This design was run with a modified .lib file in place of the original IHP SG13G2 PDK's. Gate delays, capacitances and power were changed (see the excerpt below), so these are not the results of the original IHP SG13G2. The PDK's .lef, .gds and wire RC files are unchanged.

===== config.mk =====
export PLATFORM = ihp-sg13g2
export DESIGN_NAME = gpu_regfile_param
export DESIGN_NICKNAME = d
export VERILOG_FILES = /design/src/rtl/gpu_regfile_param.sv
export SDC_FILE = /design/constraint.sdc
export NUM_CORES = 1
export LEC_CHECK = 0
export BUFFER_PORTS_ARGS = -buffer_cell sg13g2_buf_2
export CAP_MARGIN = 20
export CORE_UTILIZATION = 46
export DETAILED_ROUTE_END_ITERATION = 10
export LIB_FILES = /design/modified/sg13g2_stdcell_typ_1p20V_25C.lib
export PLACE_DENSITY = 0.68
export SYNTH_ARGS = -nofsm -noshare
export SYNTH_HDL_FRONTEND = slang
export SYNTH_SLANG_ARGS = --single-unit

===== constraint.sdc =====
create_clock -name clk -period 0.8 [get_ports clk]
set_input_delay 0.04 -clock clk [delete_from_list [all_inputs] [get_ports clk]]
set_output_delay 0.04 -clock clk [all_outputs]
set_load 0.02 [all_outputs]

===== src/rtl/gpu_regfile_param.sv =====
// gpu_regfile_param: per-thread register file for one GPU thread lane.
// R0..R(NUM_REGS-4) are writable. The top three addresses are read-only
// views of block_id, block_dim and the THREAD_ID constant. Operands are
// latched in STATE_READ and writeback happens in STATE_UPDATE.
//
// Operand strobe: read_valid is a plain valid with no ready. It is high for
// exactly the cycle after an edge that latched rs/rt. The consumer must take
// rs/rt while read_valid is high; the value holds afterwards until the next
// read edge. Back-to-back read edges keep read_valid high continuously.
module gpu_regfile_param #(
    parameter int DATA_WIDTH   = 8,
    parameter int NUM_REGS     = 16,
    parameter int ADDR_WIDTH   = $clog2(NUM_REGS),
    parameter int THREAD_ID    = 0,
    parameter logic [2:0] STATE_READ   = 3'b011,
    parameter logic [2:0] STATE_UPDATE = 3'b110
) (
    input  logic                  clk,
    input  logic                  reset,
    input  logic                  enable,
    input  logic [2:0]            core_state,
    input  logic [DATA_WIDTH-1:0] block_id,
    input  logic [DATA_WIDTH-1:0] block_dim,
    input  logic                  reg_write_enable,
    input  logic [ADDR_WIDTH-1:0] rs_addr,
    input  logic [ADDR_WIDTH-1:0] rt_addr,
    input  logic [ADDR_WIDTH-1:0] rd_addr,
    input  logic [DATA_WIDTH-1:0] data_write,
    output logic [DATA_WIDTH-1:0] rs,
    output logic [DATA_WIDTH-1:0] rt,
    output logic                  read_valid,
    output logic                  ro_write_err
);

    // Addresses of the read-only special registers.
    localparam logic [ADDR_WIDTH-1:0] BID_ADDR  = ADDR_WIDTH'(NUM_REGS - 3);
    localparam logic [ADDR_WIDTH-1:0] BDIM_ADDR = ADDR_WIDTH'(NUM_REGS - 2);
    localparam logic [ADDR_WIDTH-1:0] TID_ADDR  = ADDR_WIDTH'(NUM_REGS - 1);
    localparam logic [DATA_WIDTH-1:0] TID_VALUE = DATA_WIDTH'(THREAD_ID);

    // Storage is sized to the full address space so any address indexes it
    // directly. The three top entries are never written and stay at zero.
    logic [DATA_WIDTH-1:0] regs [NUM_REGS];

    logic                  read_fire;
    logic                  write_req;
    logic                  write_ok;
    logic                  write_ro;
    logic [DATA_WIDTH-1:0] rs_val;
    logic [DATA_WIDTH-1:0] rt_val;

    // Decode read and write requests from the gating inputs.
    always_comb begin
        read_fire = enable && (core_state == STATE_READ);
        write_req = enable && reg_write_enable && (core_state == STATE_UPDATE);
        write_ok  = write_req && (rd_addr < BID_ADDR);
        write_ro  = write_req && (rd_addr >= BID_ADDR);
    end

    // Operand 1 mux: special registers are live, writable ones come from
    // storage, and a same-edge write to the same address is forwarded. That
    // forwarding only matters if STATE_READ and STATE_UPDATE are configured
    // to the same code; a write one cycle earlier is already in storage.
    always_comb begin
        rs_val = regs[rs_addr];
        if (rs_addr == BID_ADDR) begin
            rs_val = block_id;
        end else if (rs_addr == BDIM_ADDR) begin
            rs_val = block_dim;
        end else if (rs_addr == TID_ADDR) begin
            rs_val = TID_VALUE;
        end else if (write_ok && (rd_addr == rs_addr)) begin
            rs_val = data_write;
        end
    end

    // Operand 2 mux, same structure as operand 1.
    always_comb begin
        rt_val = regs[rt_addr];
        if (rt_addr == BID_ADDR) begin
            rt_val = block_id;
        end else if (rt_addr == BDIM_ADDR) begin
            rt_val = block_dim;
        end else if (rt_addr == TID_ADDR) begin
            rt_val = TID_VALUE;
        end else if (write_ok && (rd_addr == rt_addr)) begin
            rt_val = data_write;
        end
    end

    // Writeback into the writable registers.
    always_ff @(posedge clk or negedge reset) begin
        if (!reset) begin
            for (int i = 0; i < NUM_REGS; i++) begin
                regs[i] <= '0;
            end
        end else if (write_ok) begin
            regs[rd_addr] <= data_write;
        end
    end

    // Operand latches and the read-valid strobe.
    always_ff @(posedge clk or negedge reset) begin
        if (!reset) begin
            rs         <= '0;
            rt         <= '0;
            read_valid <= 1'b0;
        end else begin
            read_valid <= read_fire;
            if (read_fire) begin
                rs <= rs_val;
                rt <= rt_val;
            end
        end
    end

    // Sticky flag for writes aimed at a read-only register; cleared only by reset.
    always_ff @(posedge clk or negedge reset) begin
        if (!reset) begin
            ro_write_err <= 1'b0;
        end else if (write_ro) begin
            ro_write_err <= 1'b1;
        end
    end

endmodule

===== ihp-sg13g2_excerpts/config.mk =====
# Some lines of ihp-sg13g2/config.mk
# The design's config.mk overrides what is set with ?=.
export DONT_USE_CELLS += \
sg13g2_lgcp_1 \
sg13g2_sighold \
sg13g2_slgcp_1 \
sg13g2_dfrbp_2
export IO_PLACER_V ?= Metal2
export IO_PLACER_H ?= Metal3
export MIN_ROUTING_LAYER    ?= Metal2
export MAX_ROUTING_LAYER    ?= Metal5

===== ihp-sg13g2_excerpts/tech.lef =====
# Some lines of ihp-sg13g2/lef/sg13g2_tech.lef
LAYER Metal2
  TYPE ROUTING ;
  DIRECTION VERTICAL ;
  PITCH 0.48 ;
  WIDTH 0.20 ;
END Metal2
LAYER Metal3
  TYPE ROUTING ;
  DIRECTION HORIZONTAL ;
  PITCH 0.42 ;
  WIDTH 0.20 ;
END Metal3
LAYER Metal4
  TYPE ROUTING ;
  DIRECTION VERTICAL ;
  PITCH 0.48 ;
  WIDTH 0.20 ;
END Metal4
LAYER Metal5
  TYPE ROUTING ;
  DIRECTION HORIZONTAL ;
  PITCH 0.42 ;
  WIDTH 0.20 ;
END Metal5
# Some lines of ihp-sg13g2/lef/sg13g2_stdcell.lef
SITE CoreSite
  CLASS CORE ;
  SIZE 0.48 BY 3.78 ;
END CoreSite

===== ihp-sg13g2_excerpts/setRC.tcl =====
# Some lines of ihp-sg13g2/setRC.tcl
# kohm/um and pF/um, for estimates until the routed wires are extracted.
set_layer_rc -layer Metal2 -resistance 2.53519E-03 -capacitance 1.69121E-04
set_layer_rc -layer Metal3 -resistance 1.54329E-03 -capacitance 1.82832E-04
set_layer_rc -layer Metal4 -resistance 6.31424E-04 -capacitance 1.66454E-04
set_layer_rc -layer Metal5 -resistance 6.84051E-04 -capacitance 8.57431E-05
set_wire_rc -signal -resistance 2.07259E-03 -capacitance 1.73072E-04
set_wire_rc -clock -resistance 2.48603E-03 -capacitance 1.44812E-04

===== ihp-sg13g2_excerpts/modified/cells.lib =====
/* modified .lib (not the original values) */
/* An excerpt, not the whole library; the values are the modified ones that the flow read. Cells:
   for some kinds of gate, the type with the most total area after synthesis of run 1. Some cells of
   the worst setup path after synthesis of run 1 are included. Delay tables are given for some arcs
   of that path, cut to the rows and columns near its slews and loads. Of an arc's conditions, only
   those that set its delay on the path are kept. The other tables are samples, cut to their first
   index points. Other cells, attributes and tables are omitted. */
/* /design/modified/sg13g2_stdcell_typ_1p20V_25C.lib (modified) */
library (sg13g2_stdcell_typ_1p20V_25C) {
  delay_model : table_lookup;
  capacitive_load_unit (1,pf);
  leakage_power_unit : "1pW";
  time_unit : "1ns";
  voltage_unit : "1V";
  input_threshold_pct_fall : 50;
  input_threshold_pct_rise : 50;
  nom_voltage : 1.2;
  output_threshold_pct_fall : 50;
  output_threshold_pct_rise : 50;
  slew_lower_threshold_pct_fall : 20;
  slew_lower_threshold_pct_rise : 20;
  slew_upper_threshold_pct_fall : 80;
  slew_upper_threshold_pct_rise : 80;
  power_lut_template (POWER_7x7ds1) {
    variable_1 : input_transition_time;
    variable_2 : total_output_net_capacitance;
  }
  lu_table_template (TIMING_DELAY_7x7ds1) {
    variable_1 : input_net_transition;
    variable_2 : total_output_net_capacitance;
  }
  power_lut_template (passive_POWER_7x1ds1) {
    variable_1 : input_transition_time;
  }
  cell (sg13g2_a22oi_1) {
    area : 10.8486;
    cell_leakage_power : 84.7077;
    pin (Y) {
      direction : "output";
      function : "!((A1*A2)+(B1*B2))";
      max_capacitance : 0.3;
      timing () {
        related_pin : "A1";
        timing_sense : negative_unate;
        timing_type : combinational;
        cell_rise (TIMING_DELAY_7x7ds1) {
          index_1 ("0.0186, 0.0966");
          index_2 ("0.001, 0.0234");
          values ( \
            "0.0340674, 0.116897", \
            "0.0516776, 0.137879" \
          );
        }
      }
    }
    pin (A1) {
      direction : "input";
      capacitance : 0.00279325;
    }
    pin (A2) {
      direction : "input";
      capacitance : 0.00278612;
    }
    pin (B1) {
      direction : "input";
      capacitance : 0.00273408;
    }
    pin (B2) {
      direction : "input";
      capacitance : 0.00271385;
    }
  }
  cell (sg13g2_and2_1) {
    area : 9.072;
    cell_leakage_power : 74.3094;
    pin (X) {
      direction : "output";
      function : "(A*B)";
      max_capacitance : 0.3;
    }
    pin (A) {
      direction : "input";
      capacitance : 0.00261884;
    }
    pin (B) {
      direction : "input";
      capacitance : 0.0026122;
    }
  }
  cell (sg13g2_and3_1) {
    area : 12.7008;
    pin (X) {
      direction : "output";
      function : "(A*B*C)";
      max_capacitance : 0.3;
      timing () {
        related_pin : "C";
        timing_sense : positive_unate;
        timing_type : combinational;
        cell_rise (TIMING_DELAY_7x7ds1) {
          index_1 ("0.0186, 0.0966");
          index_2 ("0.001, 0.0234");
          values ( \
            "0.0823728, 0.142659", \
            "0.1056, 0.166409" \
          );
        }
      }
    }
    pin (A) {
      direction : "input";
      capacitance : 0.00261179;
    }
    pin (B) {
      direction : "input";
      capacitance : 0.00258984;
    }
    pin (C) {
      direction : "input";
      capacitance : 0.00259815;
    }
  }
  cell (sg13g2_buf_2) {
    area : 9.072;
    cell_leakage_power : 125.266;
    pin (X) {
      direction : "output";
      function : "A";
      max_capacitance : 0.6;
    }
    pin (A) {
      direction : "input";
      capacitance : 0.00309073;
    }
  }
  cell (sg13g2_buf_8) {
    area : 23.5872;
    pin (X) {
      direction : "output";
      function : "A";
      max_capacitance : 2.4;
      timing () {
        related_pin : "A";
        timing_sense : positive_unate;
        timing_type : combinational;
        cell_rise (TIMING_DELAY_7x7ds1) {
          index_1 ("0.0186, 0.0966");
          index_2 ("0.001, 0.1872, 0.312");
          values ( \
            "0.0379919, 0.0875235, 0.117353", \
            "0.0637014, 0.114033, 0.143761" \
          );
        }
      }
    }
    pin (A) {
      direction : "input";
      capacitance : 0.0101076;
    }
  }
  cell (sg13g2_dfrbpq_1) {
    area : 48.9888;
    cell_leakage_power : 464.57;
    pin (Q) {
      direction : "output";
      function : "IQ";
      max_capacitance : 0.3;
      timing () {
        related_pin : "CLK";
        timing_sense : non_unate;
        timing_type : rising_edge;
        cell_rise (TIMING_DELAY_7x7ds1) {
          index_1 ("0.0186, 0.0966");
          index_2 ("0.001, 0.0234, 0.039");
          values ( \
            "0.137555, 0.194969, 0.233087", \
            "0.170617, 0.228538, 0.266758" \
          );
        }
      }
    }
    pin (CLK) {
      direction : "input";
      capacitance : 0.00301895;
      internal_power () {
        rise_power (passive_POWER_7x1ds1) {
          index_1 ("0.0186, 0.0966");
          values ( \
            "0.00950025, 0.00916803" \
          );
        }
      }
    }
    pin (D) {
      direction : "input";
      capacitance : 0.00154739;
    }
    pin (RESET_B) {
      direction : "input";
      capacitance : 0.00554446;
    }
    ff (IQ,IQN) {
      clear : "RESET_B'";
      clocked_on : "CLK";
      next_state : "D";
    }
  }
  cell (sg13g2_inv_1) {
    area : 5.4432;
    cell_leakage_power : 39.062;
    pin (Y) {
      direction : "output";
      function : "!(A)";
      max_capacitance : 0.3;
      timing () {
        related_pin : "A";
        timing_sense : negative_unate;
        timing_type : combinational;
        cell_rise (TIMING_DELAY_7x7ds1) {
          index_1 ("0.0186, 0.0966, 0.174");
          index_2 ("0.001, 0.0234, 0.039");
          values ( \
            "0.0197421, 0.081501, 0.123012", \
            "0.0382401, 0.122284, 0.165448", \
            "0.0474809, 0.154589, 0.202788" \
          );
        }
      }
    }
    pin (A) {
      direction : "input";
      capacitance : 0.00338359;
    }
  }
  cell (sg13g2_mux2_1) {
    area : 18.144;
    cell_leakage_power : 123.169;
    pin (X) {
      direction : "output";
      function : "(!S*A0)+(S*A1)";
      max_capacitance : 0.3;
      timing () {
        related_pin : "S";
        timing_sense : negative_unate;
        timing_type : combinational;
        when : "(A0 * !A1)";
        cell_fall (TIMING_DELAY_7x7ds1) {
          index_1 ("0.0186, 0.0966");
          index_2 ("0.001, 0.0234");
          values ( \
            "0.141379, 0.208778", \
            "0.175432, 0.242757" \
          );
        }
      }
      internal_power () {
        related_pin : "S";
        rise_power (POWER_7x7ds1) {
          index_1 ("0.0186, 0.0966, 0.174");
          index_2 ("0.001, 0.0234");
          values ( \
            "0.00499222, 0.00520155", \
            "0.00494199, 0.0051407", \
            "0.00492483, 0.0050846" \
          );
        }
      }
    }
    pin (A0) {
      direction : "input";
      capacitance : 0.00230786;
    }
    pin (A1) {
      direction : "input";
      capacitance : 0.00239423;
    }
    pin (S) {
      direction : "input";
      capacitance : 0.00419176;
    }
  }
  cell (sg13g2_nand3_1) {
    area : 9.072;
    cell_leakage_power : 83.6974;
    pin (Y) {
      direction : "output";
      function : "!(A*B*C)";
      max_capacitance : 0.3;
      internal_power () {
        related_pin : "C";
        rise_power (POWER_7x7ds1) {
          index_1 ("0.0186, 0.0966, 0.174");
          index_2 ("0.001, 0.0234, 0.039");
          values ( \
            "0.0018627, 0.00187214, 0.00184076", \
            "0.00169454, 0.00178763, 0.00178304", \
            "0.00174198, 0.00174296, 0.00176814" \
          );
        }
      }
    }
    pin (A) {
      direction : "input";
      capacitance : 0.00282217;
    }
    pin (B) {
      direction : "input";
      capacitance : 0.0029493;
    }
    pin (C) {
      direction : "input";
      capacitance : 0.00291959;
    }
  }
  cell (sg13g2_nand4_1) {
    area : 10.8864;
    pin (Y) {
      direction : "output";
      function : "!(A*B*C*D)";
      max_capacitance : 0.3;
      timing () {
        related_pin : "D";
        timing_sense : negative_unate;
        timing_type : combinational;
        cell_fall (TIMING_DELAY_7x7ds1) {
          index_1 ("0.0186, 0.0966");
          index_2 ("0.001, 0.0234");
          values ( \
            "0.0555807, 0.174796", \
            "0.072892, 0.19429" \
          );
        }
      }
    }
    pin (A) {
      direction : "input";
      capacitance : 0.00281361;
    }
    pin (B) {
      direction : "input";
      capacitance : 0.00295013;
    }
    pin (C) {
      direction : "input";
      capacitance : 0.00296849;
    }
    pin (D) {
      direction : "input";
      capacitance : 0.00293935;
    }
  }
  cell (sg13g2_nor2_1) {
    area : 7.2576;
    cell_leakage_power : 55.5587;
    pin (Y) {
      direction : "output";
      function : "!(A+B)";
      max_capacitance : 0.3;
    }
    pin (A) {
      direction : "input";
      capacitance : 0.00294946;
    }
    pin (B) {
      direction : "input";
      capacitance : 0.00283149;
    }
  }
  cell (sg13g2_nor3_2) {
    area : 16.3296;
    pin (Y) {
      direction : "output";
      function : "!(A+B+C)";
      max_capacitance : 0.6;
      timing () {
        related_pin : "C";
        timing_sense : negative_unate;
        timing_type : combinational;
        cell_rise (TIMING_DELAY_7x7ds1) {
          index_1 ("0.0186, 0.0966, 0.174");
          index_2 ("0.001, 0.0468, 0.078");
          values ( \
            "0.0333345, 0.182539, 0.281346", \
            "0.0500597, 0.203644, 0.302968", \
            "0.0603296, 0.225683, 0.324966" \
          );
        }
      }
    }
    pin (A) {
      direction : "input";
      capacitance : 0.0055869;
    }
    pin (B) {
      direction : "input";
      capacitance : 0.00557925;
    }
    pin (C) {
      direction : "input";
      capacitance : 0.00540469;
    }
  }
  cell (sg13g2_o21ai_1) {
    area : 9.072;
    cell_leakage_power : 132.972;
    pin (Y) {
      direction : "output";
      function : "!((A1+A2)*B1)";
      max_capacitance : 0.3;
      timing () {
        related_pin : "A1";
        timing_sense : negative_unate;
        timing_type : combinational;
        cell_rise (TIMING_DELAY_7x7ds1) {
          index_1 ("0.0186, 0.0966, 0.174");
          index_2 ("0.001, 0.0234");
          values ( \
            "0.0554784, 0.18561", \
            "0.0791391, 0.212507", \
            "0.0945237, 0.235525" \
          );
        }
      }
    }
    pin (A1) {
      direction : "input";
      capacitance : 0.00276467;
    }
    pin (A2) {
      direction : "input";
      capacitance : 0.00273929;
    }
    pin (B1) {
      direction : "input";
      capacitance : 0.0026319;
    }
  }
  cell (sg13g2_or2_1) {
    area : 9.072;
    cell_leakage_power : 79.2775;
    pin (X) {
      direction : "output";
      function : "(A+B)";
      max_capacitance : 0.3;
      timing () {
        related_pin : "B";
        timing_sense : positive_unate;
        timing_type : combinational;
        cell_fall (TIMING_DELAY_7x7ds1) {
          index_1 ("0.0186, 0.0966, 0.174");
          index_2 ("0.001, 0.0234");
          values ( \
            "0.0817155, 0.143255", \
            "0.112078, 0.17444", \
            "0.133613, 0.197414" \
          );
        }
      }
    }
    pin (A) {
      direction : "input";
      capacitance : 0.00271563;
    }
    pin (B) {
      direction : "input";
      capacitance : 0.00252683;
    }
  }
  cell (sg13g2_xor2_1) {
    area : 14.5152;
    cell_leakage_power : 136.765;
    pin (X) {
      direction : "output";
      function : "(A^B)";
      max_capacitance : 0.3;
      timing () {
        related_pin : "A";
        timing_sense : non_unate;
        timing_type : combinational;
        cell_rise (TIMING_DELAY_7x7ds1) {
          index_1 ("0.0186, 0.0966, 0.174");
          index_2 ("0.001, 0.0234");
          values ( \
            "0.0428701, 0.139187", \
            "0.0637579, 0.16335", \
            "0.0765405, 0.18369" \
          );
        }
      }
    }
    pin (A) {
      direction : "input";
      capacitance : 0.00459622;
    }
    pin (B) {
      direction : "input";
      capacitance : 0.00410849;
    }
  }
}

# results with the modified .lib
Use of the excerpt's cells after synthesis of run 1

Cells by type:

| cell type                     | count | area of all instances (sq um) |
|---|---|---|
| dfrbpq_1                      | 122   | 5976.6 |
| mux2_1                        | 150   | 2721.6 |
| nand3_1                       | 46    | 417.3 |
| o21ai_1                       | 36    | 326.6 |
| nor2_1                        | 37    | 268.5 |
| buf_2                         | 25    | 226.8 |
| and2_1                        | 15    | 136.1 |
| a22oi_1                       | 12    | 130.2 |
| xor2_1                        | 8     | 116.1 |
| and3_1                        | 7     | 88.9 |
| nand4_1                       | 7     | 76.2 |
| inv_1                         | 11    | 59.9 |
| buf_8                         | 2     | 47.2 |
| nor3_2                        | 2     | 32.7 |
| or2_1                         | 3     | 27.2 |
| types not in the excerpt (17) | 170   | 2342.4 |
| all cells                     | 653   | 12994.3 |

Worst setup path after synthesis of run 1, arc by arc

OpenSTA, ideal clock, no wires.

Path type: input-to-reg
Input arrival: 0.0400 ns

Arcs:

| cell type | arc  | edge in and out | input transition (ns) | load capacitance (pF) | cell delay (ns) |
|---|---|---|---|---|---|
| nand4_1   | D->Y | rise->fall      | 0.0000                | 0.0078                | 0.0873 |
| or2_1     | B->X | fall->fall      | 0.0808                | 0.0132                | 0.1397 |
| nor3_2    | C->Y | fall->rise      | 0.0552                | 0.0106                | 0.0729 |
| and3_1    | C->X | rise->rise      | 0.0768                | 0.0103                | 0.1248 |
| buf_8     | A->X | rise->rise      | 0.0480                | 0.0338                | 0.0565 |
| mux2_1    | S->X | rise->fall      | 0.0214                | 0.0016                | 0.1443 |

Data arrival time: 0.6655 ns
Required time: 0.6924 ns
Slack: 0.0269 ns

# results with the modified .lib
==> results of run 1 <==
==> area by class of cell <==
type                       instances  share of cell area
multi-input combinational        455               0.389
inverter                          12             0.00400
clock buffer                      55              0.0929
timing repair buffer             248               0.156
sequential                       122               0.358
==> metal layers <==
| metal | wire (um) | GRT usage | vias to the layer above |
|---|---|---|---|
| Metal1 | - | - | 2984 |
| Metal2 | 15800 | 0.248 | 2970 |
| Metal3 | 13400 | 0.154 | 191 |
| Metal4 | 1180 | 0.00292 | 0 |
| Metal5 | 0 | 0 | - |
==> registers in the layout, indices dropped and copies added (netlist names) <==
name and count:
regs 104, rs 8, rt 8, read_valid 1
ro_write_err 1
==> placed cells by master (no fill, tap or decap), drive strengths merged, types with 3 or more instances in the layout <==
| cell type | netlist | routed |
|---|---|---|
| buf | 64 | 288 |
| mux2 | 150 | 150 |
| dfrbpq | 122 | 122 |
| nand3 | 46 | 46 |
| nor2 | 40 | 40 |
| o21ai | 36 | 36 |
| mux4 | 25 | 25 |
| nand2 | 21 | 21 |
| nor4 | 20 | 20 |
| nor3 | 19 | 19 |
| and2 | 15 | 15 |
| dlygate4sd3 | 0 | 15 |
| a21oi | 12 | 12 |
| a22oi | 12 | 12 |
| inv | 12 | 12 |
| nor2b | 11 | 11 |
| nand2b | 10 | 10 |
| xor2 | 8 | 8 |
| nand4 | 7 | 7 |
| and3 | 7 | 7 |
| a221oi | 6 | 6 |
| or2 | 3 | 3 |
| and4 | 3 | 3 |
==> critical path: cells and delay by family (launching register included) <==
kind / cells / cell delay (ns)
DFF: 1 / 0.16
buffers and inverters: 1 / 0.06
and+or+nand+nor: 4 / 0.26
muxes: 1 / 0.20
==> power breakdown <==
group	total (mW)	switching [mW]	internal (mW)
registers	7.79	0.184	7.60
logic	1.50	0.864	0.635
clock network	6.73	2.67	4.05
==> Yosys cell counts (11+ instances only) <==
cell type,n,area share
a22oi_1,12,0.010
nand2_1,20,0.011
mux2_1,150,0.21
nor2_1,37,0.021
inv_1,11,0.0046
dfrbpq_1,122,0.46
nand3_1,46,0.032
nor4_1,20,0.017
o21ai_1,36,0.025
and2_1,15,0.010
nor3_1,17,0.012
buf_2,25,0.017
nor2b_1,11,0.0077
buf_1,27,0.015
mux4_1,25,0.073
a21oi_1,12,0.0084
==> kinds of logic after synthesis <==
family / after synthesis / synth area share
compound gates: 68 / 0.0522
mux: 175 / 0.283
flops: 122 / 0.460
simple gates: 204 / 0.144
buf+inv: 76 / 0.0525
xor+xnor: 8 / 0.00894
==> per-stage QoR <==
| step | utilization | hold slack, ns | power (mW) | setup TNS, ns | cell area [um2] |
|---|---|---|---|---|---|
| 6_report | 0.602 | 0.0241 | 16.0 | 0 | 16800 |
| 5_1_grt | 0.602 | 0.0184 | 16.5 | -0.0162 | 16800 |
| 4_1_cts | 0.594 | 0.00176 | 16.0 | 0 | 16600 |
| 3_5_place_dp | 0.529 | 0.177 | 9.23 | -5.60 | 14700 |
| 3_3_place_gp | 0.529 | 0.174 | 9.17 | -3.97 | 14700 |
| 2_1_floorplan | - | 0.123 | 8.53 | 0 | 13000 |
==> repair_timing <==
item,in CTS,in global routing
setup endpoints to repair,3,14
pin swaps,0,9
gates resized for setup,4,34
hold buffers,14,1
endpoints found under the hold margin,44,1
==> how the worst max path moves through the flow <==
stage	slack [ns]	endpoint	from	cells after the start
global route	-0.02	rs[3]$_DFFE_PN0P_	regs[107]$_DFFE_PN0P_	6
floorplan	0.03	regs[32]$_DFFE_PN0P_	reg_write_enable	6
finish	0.02	rs[3]$_DFFE_PN0P_	regs[115]$_DFFE_PN0P_	6
global placement	-0.08	rs[3]$_DFFE_PN0P_	rs_addr[0]	8
detailed placement	-0.13	rs[3]$_DFFE_PN0P_	rs_addr[0]	8
CTS	0.003	rt[6]$_DFFE_PN0P_	regs[86]$_DFFE_PN0P_	6
==> results.toml, run 1 <==
[place]
port_buffers = 60
place_inst = 822
pre_cts_slack_ns = -0.127
place.gp.congestion = 0.513
dp_hpwl_mm = 22.8

[global_routing]
grt_remaining_overflow = 0
grt.total_usage = 0.0985
grt_pass1_wl_mm = 46.0
grt_max_degree = 17
antenna_found_initial = 0
grt_pass1_vias = 6325

[synth]
yosysUniqueCellTypes = 32
ys_seq_area_frac = 0.460
ys_ff_latch = 122
yosys_most_used_dff = "dfrbpq_1"
ys_warn_count = 1
syn_area_um2 = 13000
synth.avg_cell_area_um2 = 19.9
synth_nets = 696
synthCells = 653

[cts]
clk_pin_slew_ns = 0.02
root_buffer = "buf_8"
clk_path_buf_depth = 3
cts_tree = "built"
cts.sinks = 122
clkLatencyLatePin_ns = 0.26
postCtsSetupRepairBufs = 0
cts_made_buffers = 49
cts_htree_levels = 5

[critical_path]
path_class = "flop to flop"
regToRegStartpoint = "regs[115]$_DFFE_PN0P_"
crit_top_cell = "nor4_2"
crit_chain = "mux4_1, nor2_1, nor4_2, buf_2, nor4_2, nor3_2"
setup.worst_path.end_class = "flop"
critPathRequiredTime_ns = 0.95
cp-start-kind = "flop"
crit_fanout = 3
cpMaxStageDelayCell = "mux4_1"
critical_path.max_stage_delay_ns = 0.20
reg2reg_depth = 6
crit_arrival_ns = 0.93
r2r_end = "rs[3]$_DFFE_PN0P_"
ff2ff_setup_slack_ns = 0.02

[run_status]
violations = "fanout limit"
status = "finished with violations"

[route]
dr.first_iter.drc_count = 375
ant_nets = 0
vias_per_cell = 6.89
routed_wirelength_mm = 30.4
vias = 6145
wl_per_cell_um = 34.1
drc_errors = 0
firstDrtPassIters = 5

[finish]
areaGrowthSynthToFinish_pct = 29.1
multi_input_area_um2 = 6530
drive_above_1_share = 0.269
layoutNonFillerInstCount = 892
nets = 931
diodes = 0
seq_area_um2 = 6000
fill_cells = 1336

[sta]
max_freq_ghz = 1.28
drv_fanout = 1
relSlewSlack = 0.907
skew_ns = 0.00588
tightest_slew_ns = 0.234
final-setup-viol-count = 0
setup_slack_ns = 0.0165
fin_crit_ns = 0.783
final-max-slew-violation-count = 0
min_period_over_period = 0.979
hold_viol = 0

[floorplan]
taps = 0
dieArea_um2 = 41200
die_h_um = 203
start_util = 0.466
die_w_um = 203
fp-row-count = 44
core_area_um2 = 27900
io_pins = 61

[power]
power_leakage_nw = 571
vdd_ir_drop_max_mv = 16.7
p_per_area_nw_per_um2 = 955

[min_path]
min_path_type = "input pin to asynchronous set/reset pin"

[run]
max_cap_viol_count = 0
No activity file was read; power rests on OpenSTA's default activity.
==> inputs of run 2 (changes only) <==
--- a/config.mk
+++ b/config.mk
@@ -10,7 +10,7 @@
 export CORE_UTILIZATION = 46
 export DETAILED_ROUTE_END_ITERATION = 10
 export LIB_FILES = /design/modified/sg13g2_stdcell_typ_1p20V_25C.lib
-export PLACE_DENSITY = 0.68
+export PLACE_DENSITY = 0.66
 export SYNTH_ARGS = -nofsm -noshare
 export SYNTH_HDL_FRONTEND = slang
 export SYNTH_SLANG_ARGS = --single-unit
==> constraint.sdc (replaced) <==
create_clock -name clk -period 0.8 [get_ports clk]
set_input_delay 0.04 -clock clk [delete_from_list [all_inputs] [get_ports clk]]
set_output_delay 0.04 -clock clk [all_outputs]
set_load 0.1 [all_outputs]
# results with the modified .lib
==> run 2 against run 1 <==
  * The run ends with fanout limit, setup timing unresolved
  * Clock skew is 0.014 ns higher
  * Global-route usage about the same
  * Sequential share of layout area up 0.27 points
  * Fmax fell by 5.7%
  * Hold slack worse by 0.0064 ns
  * Non-clock buffer count down 5
  * Worst setup slack got worse by 0.047 ns
  * Clock power barely moved
==> results.toml, run 2 (synthesized netlist as in run 1, its figures left out) <==
[global_routing]
grt_pass1_vias = 6306
grt_pass1_wl_mm = 45.9
grt_max_degree = 17
grt_remaining_overflow = 0
grt.total_usage = 0.0984
antenna_found_initial = 0

[sta]
hold_viol = 0
skew_ns = 0.0198
max_freq_ghz = 1.20
final-max-slew-violation-count = 0
hold_ws_ns = 0.0177
drv_fanout = 1
relSlewSlack = 0.908
tightest_slew_ns = 0.230
fin_crit_ns = 0.831
min_period_over_period = 1.04
rsz0062_at_grt = "true"
setup_slack_ns = -0.0306
final-setup-viol-count = 2

[route]
drc_errors = 0
firstDrtPassIters = 4
vias_per_cell = 6.87
wl_per_cell_um = 34.0
vias = 6098
ant_nets = 0
dr.first_iter.drc_count = 379
routed_wirelength_mm = 30.2

[finish]
reg.largest.list = "regs: 104 flops, rs: 8 flops, rt: 8 flops"
layoutNonFillerInstCount = 887
diodes = 0
nets = 926
areaGrowthSynthToFinish_pct = 28.2
largest-register = "regs"
layout_commonest_cell = "mux2_1"
final_cell_mix = "mux2_1, dfrbpq_1, buf_1, buf_2, buf_8"
drive_above_1_share = 0.255
largest_reg_flops = 104
fill_cells = 1362

[power]
vdd_ir_drop_max_mv = 39.1
power_leakage_nw = 569
switching_share = 0.256
p_per_area_nw_per_um2 = 991
p_sw_mw = 4.22
clkPwrFrac = 0.408
p_comb_frac = 0.120
p_int_mw = 12.3
pwr-share-seq = 0.472
total_power_mw = 16.5

[floorplan]
fp-row-count = 44
start_util = 0.466
core_area_um2 = 27900
io_pins = 61
die_h_um = 203
taps = 0
die_w_um = 203
dieArea_um2 = 41200

[critical_path]
cpMaxStageDelayCell = "mux4_1"
critical_path.max_stage_delay_ns = 0.18
crit_chain = "mux4_1, mux2_1, or2_1, nand3_1, a221oi_1"
path_class = "flop to flop"
crit_fanout = 2
critPathRequiredTime_ns = 0.93
crit_arrival_ns = 0.96
cp-start-kind = "flop"
setup.worst_path.end_class = "flop"
ff2ff_setup_slack_ns = -0.03

[run]
max_cap_viol_count = 0

[place]
dp_hpwl_mm = 22.8
place_inst = 815
place.gp.congestion = 0.506
port_buffers = 60

[min_path]
min_path_type = "input pin to asynchronous set/reset pin"

[cts]
cts_htree_levels = 5
clkLatencyLatePin_ns = 0.27
clk_path_buf_depth = 3
cts_made_buffers = 49
clk_pin_slew_ns = 0.02
cts_tree = "built"
cts.sinks = 122
root_buffer = "buf_8"

[run_status]
status = "finished with violations"
violations = "fanout limit, setup timing"
[run 2: changes by cell type in the layout (fill, tap and decap cells not counted), moves of 3 or more]
cell | before | now
buf_2 | 106 | 98
buf_4 | 19 | 13
buf_1 | 92 | 101
nor4_2 | 12 | 9
nor4_1 | 8 | 11
[run 2: power groups by stage]
stage	sequential, mW	combinational, mW	clock [mW]
2_1_floorplan	8.37	0.681	0
3_3_place_gp	7.80	1.88	0
3_5_place_dp	7.82	1.91	0
4_1_cts	7.78	1.96	6.76
5_1_grt	7.83	2.11	7.10
6_report	7.79	1.98	6.73
[run 2: path summary, 6_finish.rpt]
path,from,end,cells past startpoint
min reg2reg,rs[6]$_DFFE_PN0P_,rs[6]$_DFFE_PN0P_,2
min in group clk,data_write[2],regs[50]$_DFFE_PN0P_,2
max reg2reg,regs[104]$_DFFE_PN0P_,rt[0]$_DFFE_PN0P_,5
max in group asynchronous,reset,regs[66]$_DFFE_PN0P_,3
min,reset,rs[0]$_DFFE_PN0P_,1
max,regs[104]$_DFFE_PN0P_,rt[0]$_DFFE_PN0P_,5
[run 2: critical path, delay by kind of cell, from the launching register on]
family             cells  cell delay, ns
muxes                  2            0.29
and+or+nand+nor        2            0.16
DFF                    1            0.15
AOI/OAI and AO/OA      1            0.09
[run 2: timing repair]
action,4_1_cts,5_1_grt
setup buffers,0,3
pin swaps,3,17
hold buffers,14,0
setup endpoints to repair,3,16
resized for setup,2,35
endpoints found under the hold margin,41,0
[run 2: metal layers]
metal | GRT usage | wire (um) | vias to the layer above
Metal1 | - | - | 2984
Metal2 | 0.245 | 15300 | 2896
Metal3 | 0.157 | 13600 | 211
Metal4 | 0.000974 | 1210 | 7
Metal5 | 0 | 69 | -
[run 2: area by class of cell]
type / count / area (um2) / share of cell area
sequential: 122 / 6010 / 0.361
multi-input combinational: 455 / 6500 / 0.390
clock buffer: 55 / 1560 / 0.0936
inverter: 12 / 67.1 / 0.00403
timing repair buffer: 243 / 2530 / 0.152
[run 2: through the flow]
step	worst slack (ns)	setup TNS, ns	cell area [um2]	util
after floorplan	0.0269	0	13000	-
after global routing	-0.118	-0.420	16700	0.598
after CTS	-0.0222	-0.0222	16500	0.591
after global placement	-0.0860	-3.79	14700	0.526
final	-0.0306	-0.0438	16700	0.598
after detailed placement	-0.103	-4.15	14700	0.526
==> inputs of run 3 (changes only) <==
--- a/config.mk
+++ b/config.mk
@@ -9,6 +9,7 @@
 export CAP_MARGIN = 20
 export CORE_UTILIZATION = 46
 export DETAILED_ROUTE_END_ITERATION = 10
+export HOLD_SLACK_MARGIN = 0.05
 export LIB_FILES = /design/modified/sg13g2_stdcell_typ_1p20V_25C.lib
 export PLACE_DENSITY = 0.66
 export SYNTH_ARGS = -nofsm -noshare
# results with the modified .lib
==> run 3 against run 2 <==
  * The run still ends with fanout limit, setup timing unresolved
  * Global-route usage hardly changed
  * Critical path depth stayed put
  * Combinational power hardly changed
  * Highest routed layer unchanged
==> results.toml, run 3 (synthesized netlist as in run 1, its figures left out) <==
[place]
port_buffers = 60
dp_hpwl_mm = 22.8
place.gp.congestion = 0.506

[global_routing]
grt.total_usage = 0.0989
grt_pass1_wl_mm = 46.1
antenna_found_initial = 0
grt_pass1_vias = 6360
grt_remaining_overflow = 0
grt_max_degree = 17

[route]
ant_nets = 0
dr.first_iter.drc_count = 372
vias_per_cell = 6.82
routed_wirelength_mm = 30.5
vias = 6121
wl_per_cell_um = 34.0
firstDrtPassIters = 4
drc_errors = 0

[critical_path]
r2r_end = "rt[0]$_DFFE_PN0P_"
path_class = "flop to flop"
regToRegStartpoint = "regs[104]$_DFFE_PN0P_"
setup.worst_path.end_class = "flop"
crit_fanout = 2
cp-start-kind = "flop"
reg2reg_depth = 5
critPathRequiredTime_ns = 0.93
crit_arrival_ns = 0.95
ff2ff_setup_slack_ns = -0.02

[cts]
cts_htree_levels = 5
root_buffer = "buf_8"
cts.sinks = 122
clkLatencyLatePin_ns = 0.27
cts_tree = "built"
clk_pin_slew_ns = 0.02
clk_path_buf_depth = 3
cts_made_buffers = 49

[power]
p_int_mw = 12.3
clkPwrFrac = 0.407
vdd_ir_drop_max_mv = 39.1
p_comb_frac = 0.122
switching_share = 0.256
power_leakage_nw = 566
p_per_area_nw_per_um2 = 982
p_sw_mw = 4.23
pwr-share-seq = 0.472

[min_path]
hold_path_end = "rt[1]$_DFFE_PN0P_"
hold_depth = 5
min_path_type = "input pin to flop"
worstHoldStart = "block_dim[1]"

[run_status]
violations = "fanout limit, setup timing"
status = "finished with violations"

[floorplan]
dieArea_um2 = 41200
die_w_um = 203
io_pins = 61
core_area_um2 = 27900
start_util = 0.466
fp-row-count = 44
die_h_um = 203
taps = 0

[sta]
max_freq_ghz = 1.22
rsz0062_at_grt = "true"
hold_viol = 0
tightest_slew_ns = 0.227
hold_ws_ns = 0.0850
drv_fanout = 1
relSlewSlack = 0.909
setup_slack_ns = -0.0175
min_period_over_period = 1.02
final-max-slew-violation-count = 0
final-setup-viol-count = 2
fin_crit_ns = 0.817
skew_ns = 0.0230

[finish]
final_cell_mix = "mux2_1, dfrbpq_1, buf_1, buf_2, buf_8"
layout_commonest_cell = "mux2_1"
largest_reg_flops = 104
post-route-util = 0.604
diodes = 0
nets = 936
areaGrowthSynthToFinish_pct = 29.6
largest-register = "regs"
multi_input_area_um2 = 6500
fill_cells = 1342
drive_above_1_share = 0.252
seq_area_um2 = 6010
reg.largest.list = "regs: 104 flops, rs: 8 flops, rt: 8 flops"

[run]
max_cap_viol_count = 0
==> run 3: cell count changes in the layout (fill, tap and decap cells not counted) <==
| cell | previous run | this run |
|---|---|---|
| dlygate4sd3_1 | 14 | 24 |
| dfrbpq_1 | 105 | 106 |
| nor2b_2 | 0 | 1 |
| dfrbpq_2 | 17 | 16 |
| nor2b_1 | 11 | 10 |
| buf_2 | 98 | 95 |
| buf_4 | 13 | 16 |
==> run 3: power groups by stage <==
| stage | clock network (mW) | registers, mW | logic (mW) |
|---|---|---|---|
| 4_1_cts | 6.76 | 7.78 | 1.97 |
| 2_1_floorplan | 0 | 8.37 | 0.681 |
| 3_3_place_gp | 0 | 7.80 | 1.88 |
| 6_report | 6.73 | 7.80 | 2.01 |
| 5_1_grt | 7.10 | 7.83 | 2.14 |
| 3_5_place_dp | 0 | 7.82 | 1.91 |
==> run 3: critical path, cell delays in order, from the launching register on <==
cell and delay (ns):
dfrbpq_1 0.15, mux4_1 0.18, mux2_1 0.11, or2_1 0.09
nand3_1 0.07, a221oi_1 0.09
==> run 3: through the flow <==
stage / cell area, um2 / cells / setup slack (ns) / setup TNS, ns / total power, mW
after floorplan: 13000 / 653 / 0.0269 / 0 / 9.05
after global placement: 14700 / 815 / -0.0860 / -3.79 / 9.68
after detailed placement: 14700 / 815 / -0.103 / -4.15 / 9.73
after CTS: 16600 / 894 / -0.0222 / -0.0222 / 16.5
after global routing: 16800 / 897 / -0.116 / -0.444 / 17.1
final: 16800 / 897 / -0.0175 / -0.0227 / 16.5
==> run 3: final cells by class <==
cell class	instances	share of cell area
Clock buffer	55	0.0926
Inverter	12	0.00399
Multi-Input combinational cell	455	0.386
Sequential cell	122	0.357
Timing Repair Buffer	253	0.161
==> run 3: worst max-delay path by stage <==
| stage | slack (ns) | start | depth (start not counted) | end |
|---|---|---|---|---|
| finish | -0.02 | regs[104]$_DFFE_PN0P_ | 5 | rt[0]$_DFFE_PN0P_ |
| global route | -0.12 | regs[120]$_DFFE_PN0P_ | 5 | rt[0]$_DFFE_PN0P_ |
| CTS | -0.02 | regs[104]$_DFFE_PN0P_ | 5 | rt[0]$_DFFE_PN0P_ |
| detailed placement | -0.10 | rt_addr[0] | 8 | rt[3]$_DFFE_PN0P_ |
| global placement | -0.09 | rs_addr[0] | 7 | rs[3]$_DFFE_PN0P_ |
| floorplan | 0.03 | reg_write_enable | 6 | regs[32]$_DFFE_PN0P_ |
==> run 3: what timing repair did <==
item / 4_1_cts / 5_1_grt
endpoints found under the setup margin: 3 / 16
setup buffers: 0 / 3
gates resized for setup: 2 / 38
endpoints found under the hold margin: 58 / 0
hold buffers: 24 / 0
pin swaps: 3 / 17
==> run 3: metal layers <==
layer | track usage | part of all wire | routed length [um]
Metal5 | 0 | 0.0021 | 64
Metal3 | 0.158 | 0.45 | 13700
Metal2 | 0.247 | 0.51 | 15500
Metal4 | 0.000974 | 0.041 | 1250
